$ cat src/rtl/tl_sequencer.sv
// Four-approach traffic light sequencer with protected left turns and an
// all-red pedestrian walk phase inserted after B-left when requested.
module tl_sequencer #(
  parameter int unsigned MIN_GREEN = 4,
  parameter int unsigned MAX_GREEN = 16,
  parameter int unsigned YELLOW    = 2,
  parameter int unsigned WALK      = 6
) (
  input  logic       clk,
  input  logic       reset_n,
  input  logic       Ta,
  input  logic       Tb,
  input  logic       Tal,
  input  logic       Tbl,
  input  logic       ped_req,
  output logic [1:0] La,
  output logic [1:0] Lal,
  output logic [1:0] Lb,
  output logic [1:0] Lbl,
  output logic       walk,
  output logic [3:0] state
);

  localparam int unsigned TW = 6;

  localparam logic [3:0] S0 = 4'd0;
  localparam logic [3:0] S1 = 4'd1;
  localparam logic [3:0] S2 = 4'd2;
  localparam logic [3:0] S3 = 4'd3;
  localparam logic [3:0] S4 = 4'd4;
  localparam logic [3:0] S5 = 4'd5;
  localparam logic [3:0] S6 = 4'd6;
  localparam logic [3:0] S7 = 4'd7;
  localparam logic [3:0] S8 = 4'd8;

  localparam logic [1:0] GREEN = 2'b00;
  localparam logic [1:0] AMBER = 2'b01;
  localparam logic [1:0] RED   = 2'b10;

  localparam logic [TW-1:0] MIN_M1  = TW'(MIN_GREEN - 1);
  localparam logic [TW-1:0] MAX_M1  = TW'(MAX_GREEN - 1);
  localparam logic [TW-1:0] YEL_M1  = TW'(YELLOW - 1);
  localparam logic [TW-1:0] WALK_M1 = TW'(WALK - 1);

  logic [3:0]    state_q, state_d;
  logic [TW-1:0] timer_q, timer_d;
  logic          ped_pend_q, ped_pend_d;
  logic          advance;
  logic          green_sensor;
  logic [3:0]    next_phase;

  // State, dwell timer and pending-pedestrian flag.
  always_ff @(posedge clk or negedge reset_n) begin
    if (!reset_n) begin
      state_q    <= S0;
      timer_q    <= '0;
      ped_pend_q <= 1'b0;
    end else begin
      state_q    <= state_d;
      timer_q    <= timer_d;
      ped_pend_q <= ped_pend_d;
    end
  end

  // Next-state decision and light decode from the registered phase.
  always_comb begin
    advance      = 1'b0;
    green_sensor = 1'b0;
    next_phase   = S0;
    La           = RED;
    Lal          = RED;
    Lb           = RED;
    Lbl          = RED;
    walk         = 1'b0;

    case (state_q)
      S0: green_sensor = Ta;
      S2: green_sensor = Tal;
      S4: green_sensor = Tb;
      S6: green_sensor = Tbl;
      default: green_sensor = 1'b0;
    endcase

    case (state_q)
      S0, S2, S4, S6: begin
        advance    = (!green_sensor && (timer_q >= MIN_M1)) || (timer_q == MAX_M1);
        next_phase = state_q + 4'd1;
      end
      S1, S3, S5: begin
        advance    = (timer_q == YEL_M1);
        next_phase = state_q + 4'd1;
      end
      S7: begin
        advance    = (timer_q == YEL_M1);
        next_phase = ped_pend_q ? S8 : S0;
      end
      S8: begin
        advance    = (timer_q == WALK_M1);
        next_phase = S0;
      end
      default: begin
        advance    = 1'b1;
        next_phase = S0;
      end
    endcase

    state_d = advance ? next_phase : state_q;
    timer_d = advance ? '0 : timer_q + TW'(1);

    // A request coinciding with the walk entry is absorbed by that walk.
    ped_pend_d = ped_pend_q;
    if (ped_req && (state_q != S8)) ped_pend_d = 1'b1;
    if (advance && (state_q == S7) && ped_pend_q) ped_pend_d = 1'b0;

    case (state_q)
      S0: La  = GREEN;
      S1: La  = AMBER;
      S2: Lal = GREEN;
      S3: Lal = AMBER;
      S4: Lb  = GREEN;
      S5: Lb  = AMBER;
      S6: Lbl = GREEN;
      S7: Lbl = AMBER;
      S8: walk = 1'b1;
      default: walk = 1'b0;
    endcase
  end

  assign state = state_q;

endmodule

$ cat config.mk
export PLATFORM = ihp-sg13g2
export DESIGN_NAME = tl_sequencer
export DESIGN_NICKNAME = d
export VERILOG_FILES = /design/src/rtl/tl_sequencer.sv
export SDC_FILE = /design/constraint.sdc
export NUM_CORES = 1
export LEC_CHECK = 0
export ABC_AREA = 1
export BUFFER_PORTS_ARGS = -buffer_cell sg13g2_buf_4
export CAP_MARGIN = 20
export CORE_AREA = 17 17 80 83
export DETAILED_ROUTE_END_ITERATION = 8
export DIE_AREA = 0 0 97 100
export MAX_ROUTING_LAYER = Metal4
export SLEW_MARGIN = 20
export SYNTH_ARGS = -nofsm -noshare
export SYNTH_HDL_FRONTEND = slang
export SYNTH_SLANG_ARGS = --single-unit
$ cat constraint.sdc
create_clock -name clk -period 2.43 [get_ports clk]
set_input_delay 0.243 -clock clk [delete_from_list [all_inputs] [get_ports clk]]
set_output_delay 0.243 -clock clk [all_outputs]
set_load 0.05 [all_outputs]
==> results of run 1 <==
## flip-flops by register name, summed over array words and instances, names as in the netlist
| name | count |
|---|---|
| timer_q | 6 |
| state | 4 |
| ped_pend_q | 1 |
## critical path: cells and delay by family, from the launching register on
kind	cells	cell delay, ps
simple gates	10	610
buf+inv	3	420
flops	1	230
## worst max-delay path by stage
| stage | start | to | slack [ps] | depth (start not counted) |
|---|---|---|---|---|
| after floorplan | state[1] | state[3] | 640 | 6 |
| after global placement | state[1] | state[3] | 1120 | 13 |
| after global routing | state[1] | timer_q[5] | 930 | 8 |
| after CTS | state[1] | state[3] | 1040 | 13 |
| after detailed placement | state[1] | state[3] | 1080 | 13 |
| final | state[1] | state[3] | 1060 | 13 |
## through the flow
stage	area (um^2)	power, mW	std cells
after floorplan	1354	0.9065	94
after global placement	1582	1.009	114
after detailed placement	1582	1.018	114
after CTS	1615	1.079	118
after global routing	1615	1.144	118
final	1615	1.068	118
## cell families (layout without fill, tap and decap cells)
family                    Yosys count  count (layout)
AOI/OAI and AO/OA                  10              10
xor gates and xnor gates            1               1
buffers and inverters              16              40
DFF                                11              11
and+or+nand+nor                    56              56
## routing by layer
metal,vias to the layer above,wire [um],part of all wire (%)
Metal1,355,-,-
Metal2,271,1333,58
Metal3,2,948,41
Metal4,0,3,0.13
Metal5,-,0,0
## power by group
part / total, mW / internal [mW] / switching (mW)
Clock: 0.0609 / 0.0258 / 0.0349
Sequential: 0.402 / 0.346 / 0.0562
Combinational: 0.604 / 0.217 / 0.387
Total: 1.07 / 0.589 / 0.478
## area by class of cell
type,instances,area [um^2],share of cell area [%]
inverter,14,105.2,6.517
clock buffer,3,27.22,1.685
multi-input combinational,67,640.5,39.66
clock inverter,1,5.443,0.3371
sequential,11,538.9,33.37
timing repair buffer,22,297.6,18.43
## synthesized netlist by cell type
cell | number | share of area, %
nand2b_1 | 1 | 0.67
nor2_2 | 1 | 0.80
nand3_1 | 11 | 7.4
nand2_2 | 14 | 11
o21ai_1 | 2 | 1.3
nor2b_2 | 1 | 0.94
a21oi_2 | 1 | 1.1
xor2_1 | 1 | 1.1
inv_1 | 10 | 4.0
inv_8 | 2 | 2.7
and2_1 | 1 | 0.67
a21oi_1 | 7 | 4.7
dfrbpq_1 | 11 | 40
nand2_1 | 9 | 4.8
buf_16 | 1 | 3.4
buf_8 | 1 | 1.7
nor3_2 | 4 | 4.8
inv_2 | 2 | 1.1
nor3_1 | 2 | 1.3
nor2_1 | 12 | 6.4
==> flow_summary_export.csv, run 1 <==
group,metric,value,unit
sta,postLayoutSetupSlackWorst,1056,ps
sta,final_hold_viol_count,0,
drt,vias_per_cell,5.322,
floorplan,die_y,100,um
sta,setup_viol,0,
sta,rsz0062_at_grt,"false",
critical_path,cp_slowest_stage_delay,230,ps
logic_synthesis,netlist_instances,94,
critical_path,path_class,"reg2reg",
grt,busiest_layer,"Metal2",
grt,grt_usage,5.198,%
placed_design,io_buffers,19,
layout,final_common_cell,"buf_4",
drt,wl_per_cell,19.36,um
clocking,h-tree-depth,1,
critical_path,rrSetupSlack,1060,ps
sta,period_minus_slack,1374,ps
logic_synthesis,muxShareOfSynthArea,0,%
clocking,holdBufCountCts,0,
layout,layout-drive-gt1-share,39.83,%
drt,drt_iter0_markers,22,
critical_path,r2r_cells,13,
clocking,clkSlewWorstSetupHoldPaths,60,ps
critical_path,crit_top_cell,"nand2_2",
grt,first_global_vias,641,
critical_path,reg2reg_from,"state[1]",
placed_design,dpl.hpwl,1933,um
sta,fmax,727.6,MHz
drt,drc,0,
critical_path,cp_cell_sequence,"buf_1 > inv_8 > nand2_2 > nor2_2 > nand2_2 > nand2_2 > nand2_2 > nand2_2 > nand2_2 > nand2_2 > buf_1 > nand2_2 > nand2_2",
worst_hold_path,hp-class,"in2async",
drt,firstDrtPassIters,4,
logic_synthesis,syn_area_per_cell,14.40,um^2
logic_synthesis,syn_nets,101,
sta,finalMaxSlewViolations,0,
clocking,cts_root_buf,"buf_2",
critical_path,critPathMaxFanout,8,
clocking,ctsLongestPathBuffers,2,
grt,antenna_found_initial,0,
logic_synthesis,synth_compound_area_share,7.105,%
sta,hold_slack,267.6,ps
floorplan,core_region_area,3774,um^2
critical_path,cp_data_required_time,2480,ps
grt,grt_overflow,0,
logic_synthesis,yosys_warnings,1,
critical_path,critPathArrivalTime,1420,ps
sta,drv_fanout,0,
clocking,cts_resized,0,
logic_synthesis,seq_area_frac_synth,39.81,%
sta,post-route-period-util,56.56,%
pwr,leakagePower,141.2,nW
grt,use_metal3,5.279,%
grt,grtUsagemetal4,0,%
layout,layout_common_cells,"buf_4 (19), nand2_2 (14), nor2_1 (12)",
logic_synthesis,ys_ff_latch,11,
floorplan,tap_cells,0,
logic_synthesis,synth_xor_xnor_area_share,1.072,%
critical_path,start_kind,"flip-flop",
drt,final_antenna_net_count,0,
logic_synthesis,synth-simple-area-share,39.14,%
placed_design,gp_congestion,0.5517,
drt,vias,628,
clocking,clk_latency,160,ps
layout,fillers,252,
layout,num_antenna_cells,0,
sta,max_slew_margin,90.52,%
grt,grt_max_degree,9,
run_status,outcome,"complete, no violations",
pwr,vdd_drop_max,5.115,mV
sta,finalSetupTns,0,ps
critical_path,worst_path_max_delay_cell,"dfrbpq_1",
floorplan,die_x,97,um
clocking,cts_tree,"done",
floorplan,start_util,35.87,%
logic_synthesis,synth_area,1354,um^2
layout,nNetsFinal,126,
logic_synthesis,synth_comb_area_leader,"simple AND/OR/NAND/NOR gates",
placed_design,place_worst_setup_slack,1081,ps
pwr,power_density,661.1,nW/um^2
sta,fin_skew,1.323,ps
floorplan,pin_count,20,
flow_run,cap_violations,0,
sta,tightest_slew,237.6,ps
floorplan,dieArea,9700,um^2
clocking,cts_setup_buffers,0,
grt,metal2_usage,10.28,%
critical_path,worstReg2RegEnd,"state[3]",
clocking,cts_buffers,3,
layout,syn_to_final_growth,19.30,%
clocking,clkSinkCount,11,
layout,final_core_util,42.79,%
critical_path,cp-end-kind,"flip-flop",
grt,grt_pass1_wl,3837,um
logic_synthesis,synth.distinct_cells,20,
floorplan,fp-row-count,16,
drt,routed_wl,2285,um
No activity file was read; power rests on OpenSTA's default activity.
==> inputs of run 2 (changes only) <==
--- a/config.mk
+++ b/config.mk
@@ -5,7 +5,7 @@
 export SDC_FILE = /design/constraint.sdc
 export NUM_CORES = 1
 export LEC_CHECK = 0
-export ABC_AREA = 1
+export ABC_AREA = 0
 export BUFFER_PORTS_ARGS = -buffer_cell sg13g2_buf_4
 export CAP_MARGIN = 20
 export CORE_AREA = 17 17 80 83
==> constraint.sdc (replaced) <==
create_clock -name clk -period 1.14 [get_ports clk]
set_input_delay 0.114 -clock clk [delete_from_list [all_inputs] [get_ports clk]]
set_output_delay 0.114 -clock clk [all_outputs]
set_load 0.05 [all_outputs]
==> flow_summary_export.csv, run 2 <==
group,metric,value,unit
run_status,outcome,"complete, no violations",
clocking,cts_tree,"done",
placed_design,gp_congestion,0.6559,
sta,final_hold_viol_count,0,
grt,first_global_vias,678,
logic_synthesis,syn_area_per_cell,16.00,um^2
sta,max_slew_margin,92.00,%
sta,period_minus_slack,1113,ps
critical_path,crit_buf_inv,2,
layout,syn_to_final_growth,38.29,%
logic_synthesis,synth_comb_area_leader,"simple AND/OR/NAND/NOR gates",
placed_design,place_worst_setup_slack,34.86,ps
grt,grt_overflow,0,
logic_synthesis,syn_nets,84,
sta,finalMaxSlewViolations,0,
layout,largest_reg_flops,6,
critical_path,crit_top_cell,"buf_1",
sta,drv_fanout,0,
critical_path,critPathMaxFanout,6,
clocking,clkSlewWorstSetupHoldPaths,70,ps
critical_path,cp_slowest_stage_delay,210,ps
floorplan,die_y,100,um
logic_synthesis,synth.distinct_cells,26,
logic_synthesis,ys.flop_type,"dfrbpq_1",
drt,wl_metal2,1628,um
layout,final_area,1704,um^2
sta,post-route-period-util,97.66,%
critical_path,cp-end-kind,"flip-flop",
logic_synthesis,seq_area_frac_synth,43.74,%
critical_path,path_class,"reg2reg",
clocking,holdBufCountCts,0,
sta,postLayoutSetupSlackWorst,26.71,ps
floorplan,tap_cells,0,
pwr,power_density,1349,nW/um^2
layout,nNetsFinal,128,
logic_synthesis,synth.top_cell.area_share,43.74,%
pwr,leakagePower,140.4,nW
logic_synthesis,yosysMostFrequentCell,"nor2_1",
layout,regMostFlops,"timer_q",
logic_synthesis,yosysTopAreaCell,"dfrbpq_1",
critical_path,start_kind,"flip-flop",
floorplan,pin_count,20,
drt,metal4WireLength,64,um
drt,vias_per_cell,5.742,
critical_path,reg2reg_from,"timer_q[2]",
layout,final_common_cell,"buf_1",
worst_hold_path,hp-class,"in2async",
logic_synthesis,synth_xor_xnor_area_share,5.891,%
flow_run,cap_violations,0,
sta,fin_skew,4.793,ps
sta,setup_viol,0,
logic_synthesis,synth-simple-area-share,33.14,%
critical_path,worstReg2RegEnd,"state[1]",
grt,grt_pass1_wl,4096,um
clocking,cts_buffers,3,
drt,final_antenna_net_count,0,
clocking,cts_root_buf,"buf_2",
logic_synthesis,yosys_warnings,1,
logic_synthesis,ys_ff_latch,11,
sta,fmax,898.2,MHz
drt,firstDrtPassIters,4,
floorplan,start_util,32.64,%
grt,grt_usage,5.589,%
logic_synthesis,ys_top_cells_by_count,"nor2_1 (16), dfrbpq_1 (11), and2_1 (5), inv_1 (5), o21ai_1 (5)",
drt,drt_iter0_markers,57,
critical_path,rrSetupSlack,30,ps
floorplan,core_region_area,3774,um^2
logic_synthesis,synth_area,1232,um^2
pwr,vdd_drop_max,8.979,mV
clocking,h-tree-depth,1,
logic_synthesis,netlist_instances,77,
clocking,clk_latency,170,ps
critical_path,r2r_cells,6,
clocking,ctsLongestPathBuffers,2,
layout,layout-drive-gt1-share,30.83,%
floorplan,die_x,97,um
critical_path,critPathArrivalTime,1170,ps
logic_synthesis,muxShareOfSynthArea,7.658,%
placed_design,dpl.hpwl,2105,um
drt,metal3_length,1067,um
grt,grt_max_degree,9,
sta,rsz0062_at_grt,"true",
placed_design,io_buffers,19,
critical_path,cp_cell_sequence,"buf_1 > buf_1 > or4_1 > a21oi_2 > o21ai_1 > mux2_1",
drt,drc,0,
critical_path,crit_family,"compound AO/OA/AOI/OAI gates",
sta,tightest_slew,200.7,ps
drt,routed_wl,2760,um
layout,layout_common_cells,"buf_1 (22), buf_4 (19), nor2_1 (14)",
logic_synthesis,synthTopCellsByArea,"dfrbpq_1 (44%), nor2_1 (9.4%), and2_1 (3.7%)",
logic_synthesis,synth_compound_area_share,4.860,%
layout,num_antenna_cells,0,
drt,vias,689,
floorplan,dieArea,9700,um^2
drt,wl_per_cell,23.00,um
clocking,clkSinkCount,11,
critical_path,worst_path_max_delay_cell,"dfrbpq_2",
grt,antenna_found_initial,0,
floorplan,fp-row-count,16,
placed_design,postPlaceCellArea,1562,um^2
critical_path,cp_data_required_time,1200,ps
run 2: cell families (layout without fill, tap and decap cells):
kind of cell | count (synthesis) | count (layout)
flops | 11 | 11
mux | 4 | 4
xor+xnor | 5 | 5
simple gates | 44 | 44
buf+inv | 7 | 50
compound gates | 6 | 6
run 2: where the power goes:
part / switching (mW) / internal [mW]
registers: 0.100 / 0.740
logic: 0.752 / 0.567
clock network: 0.0834 / 0.0553
run 2: routing by layer:
metal   part of all wire (%)  vias to the layer above  track usage [%]
Metal1                     -                      357                -
Metal3                    39                       19            5.317
Metal5                     0                        -                -
Metal2                    59                      313            11.56
Metal4                   2.3                        0                0
run 2: final cells by class:
cell class | count | area (um^2)
clock buffers | 3 | 27.22
clock inverters | 1 | 5.443
fillers | 229 | 2070
inverters | 5 | 29.03
multi-input cells | 59 | 655.0
flip-flops and latches | 11 | 551.6
repair buffers | 41 | 435.5
run 2: how the worst max path moves through the flow:
stage	startpoint	cells past startpoint	end	slack, ps
global placement	state[0]	5	state[1]	60
global route	state[1]	5	La[0]	-40
finish	timer_q[2]	6	state[1]	30
floorplan	state[1]	6	state[1]	-250
CTS	state[0]	5	state[1]	10
detailed placement	state[0]	5	state[1]	30
run 2: per-stage QoR:
stage	std cells	util, %	total power [mW]	hold WS (ps)	setup TNS [ps]
2_1_floorplan	77	-	1.654	211.0	-2122
3_3_place_gp	104	41.39	2.042	306.5	0
3_5_place_dp	104	41.39	2.074	316.4	0
4_1_cts	108	42.26	2.212	136.7	0
5_1_grt	120	45.14	2.428	123.8	-150.7
6_report	120	45.14	2.299	138.5	0
run 2: what timing repair did:
action / 4_1_cts / 5_1_grt
setup endpoints to repair: 0 / 10
gates resized for setup: 0 / 7
setup buffers: 0 / 12
hold endpoints to repair: 0 / 0
==> inputs of run 3 (changes only) <==
==> constraint.sdc (replaced) <==
create_clock -name clk -period 1.14 [get_ports clk]
set_input_delay 0.114 -clock clk [delete_from_list [all_inputs] [get_ports clk]]
set_output_delay 0.114 -clock clk [all_outputs]
set_load 0.1 [all_outputs]
==> flow_summary_export.csv, run 3 (same netlist as run 2, synthesis figures left out) <==
group,metric,value,unit
run_status,outcome,"complete, no violations",
placed_design,gp_congestion,0.6459,
layout,final_core_util,43.51,%
clocking,cts_root_buf,"buf_2",
floorplan,fp-row-count,16,
sta,tightest_slew,168.5,ps
clocking,cts_tree,"done",
layout,num_antenna_cells,0,
clocking,clk_latency,170,ps
critical_path,cp-end-kind,"flip-flop",
grt,use_metal3,4.785,%
layout,syn_to_final_growth,33.28,%
layout,fillers,230,
grt,grtUsagemetal4,0,%
drt,vias_per_cell,5.596,
pwr,power_density,1588,nW/um^2
pwr,vdd_drop_max,7.792,mV
sta,period_minus_slack,1052,ps
grt,busiest_layer,"Metal2",
floorplan,die_x,97,um
grt,grt_overflow,0,
drt,routed_wl,2449,um
grt,antenna_found_initial,0,
floorplan,die_y,100,um
clocking,clkSlewWorstSetupHoldPaths,70,ps
layout,largest_reg_flops,6,
clocking,cts_buffers,3,
pwr,clkPwrFrac,5.3,%
drt,wl_per_cell,22.47,um
sta,max_slew_margin,93.28,%
sta,setup_viol,0,
pwr,internal-power,1.361,mW
pwr,p_switching,1.247,mW
drt,drc,0,
drt,vias,610,
drt,firstDrtPassIters,3,
sta,drv_fanout,0,
sta,post-route-period-util,92.30,%
grt,metal2_usage,11.93,%
pwr,swShare,47.81,%
grt,first_global_vias,627,
layout,nNetsFinal,117,
pwr,combPwrFrac,62.4,%
critical_path,critPathArrivalTime,1100,ps
clocking,clkSinkCount,11,
critical_path,r2r_cells,5,
pwr,sequentialPowerShare,32.3,%
layout,multi_input_area,658.6,um^2
placed_design,place_worst_setup_slack,55.39,ps
critical_path,start_kind,"flip-flop",
floorplan,pin_count,20,
pwr,leakagePower,145.1,nW
sta,finalMaxSlewViolations,0,
clocking,h-tree-depth,1,
layout,layout-drive-gt1-share,34.86,%
layout,layout_common_cells,"buf_4 (17), nor2_1 (12), buf_1 (10)",
clocking,holdBufCountCts,0,
placed_design,dpl.hpwl,2006,um
placed_design,placed_cells,103,
sta,final_hold_viol_count,0,
floorplan,start_util,32.64,%
floorplan,core_region_area,3774,um^2
layout,regMostFlops,"timer_q",
sta,postLayoutSetupSlackWorst,87.75,ps
critical_path,cp_data_required_time,1190,ps
floorplan,dieArea,9700,um^2
critical_path,path_class,"reg2reg",
grt,grt_pass1_wl,4017,um
grt,grt_usage,5.480,%
floorplan,tap_cells,0,
layout,final_common_cell,"buf_4",
placed_design,io_buffers,19,
flow_run,cap_violations,0,
drt,final_antenna_net_count,0,
drt,drt_iter0_markers,42,
worst_hold_path,hp-class,"in2async",
layout,seqCellArea,546.1,um^2
sta,fin_skew,1.164,ps
grt,grt_max_degree,9,
layout,stdcell_count,109,
critical_path,critPathMaxFanout,5,
clocking,ctsLongestPathBuffers,2,
sta,fmax,950.3,MHz
sta,rsz0062_at_grt,"false",
run 3: worst max-delay path, stage by stage (launching register included):
cell and delay [ps]:
dfrbpq_1 220, or4_1 230, o21ai_1 90, o21ai_1 120
or3_1 210, nor2_1 70
run 3: final cells by class:
class | count | share of cell area [%]
Multi-Input combinational cell | 59 | 40.11
Inverter | 5 | 1.768
Timing Repair Buffer | 30 | 22.87
Sequential cell | 11 | 33.26
Clock inverter | 1 | 0.3315
Clock buffer | 3 | 1.657
run 3: stage by stage:
| step | total power, mW | TNS, ps | hold slack, ps | cell area (um^2) |
|---|---|---|---|---|
| 2_1_floorplan | 2.010 | -6285 | 211.0 | 1250 |
| 3_3_place_gp | 2.398 | 0 | 315.4 | 1560 |
| 3_5_place_dp | 2.413 | 0 | 315.5 | 1560 |
| 4_1_cts | 2.565 | 0 | 150.8 | 1602 |
| 5_1_grt | 2.737 | 0 | 137.6 | 1642 |
| 6_report | 2.607 | 0 | 150.9 | 1642 |
run 3: what timing repair did:
item	4_1_cts	5_1_grt
pin swaps	0	4
setup buffers	0	2
gates resized for setup	1	7
setup endpoints to repair	1	12
run 3: per-layer routing:
layer	routed length (um)	up-vias
Metal5	0	-
Metal4	30	0
Metal3	938	8
Metal2	1480	265
Metal1	-	337
run 3: worst paths after layout:
path / from / end / slack [ps]
setup reg to reg: timer_q[5] / timer_q[2] / 90
hold reg to reg: timer_q[0] / timer_q[0] / 330
min in group clk: ped_req / ped_pend_q / 240
hold / removal: reset_n / state[3] / 150
max in group asynchronous: reset_n / timer_q[5] / 760
setup / recovery: timer_q[5] / timer_q[2] / 90
run 3: power groups by stage:
| stage | logic (mW) | registers (mW) | clock network [mW] |
|---|---|---|---|
| after CTS | 1.58 | 0.845 | 0.141 |
| after global routing | 1.73 | 0.854 | 0.157 |
| after floorplan | 0.981 | 1.03 | 0 |
| after detailed placement | 1.56 | 0.856 | 0 |
| after global placement | 1.55 | 0.852 | 0 |
| final | 1.63 | 0.841 | 0.139 |
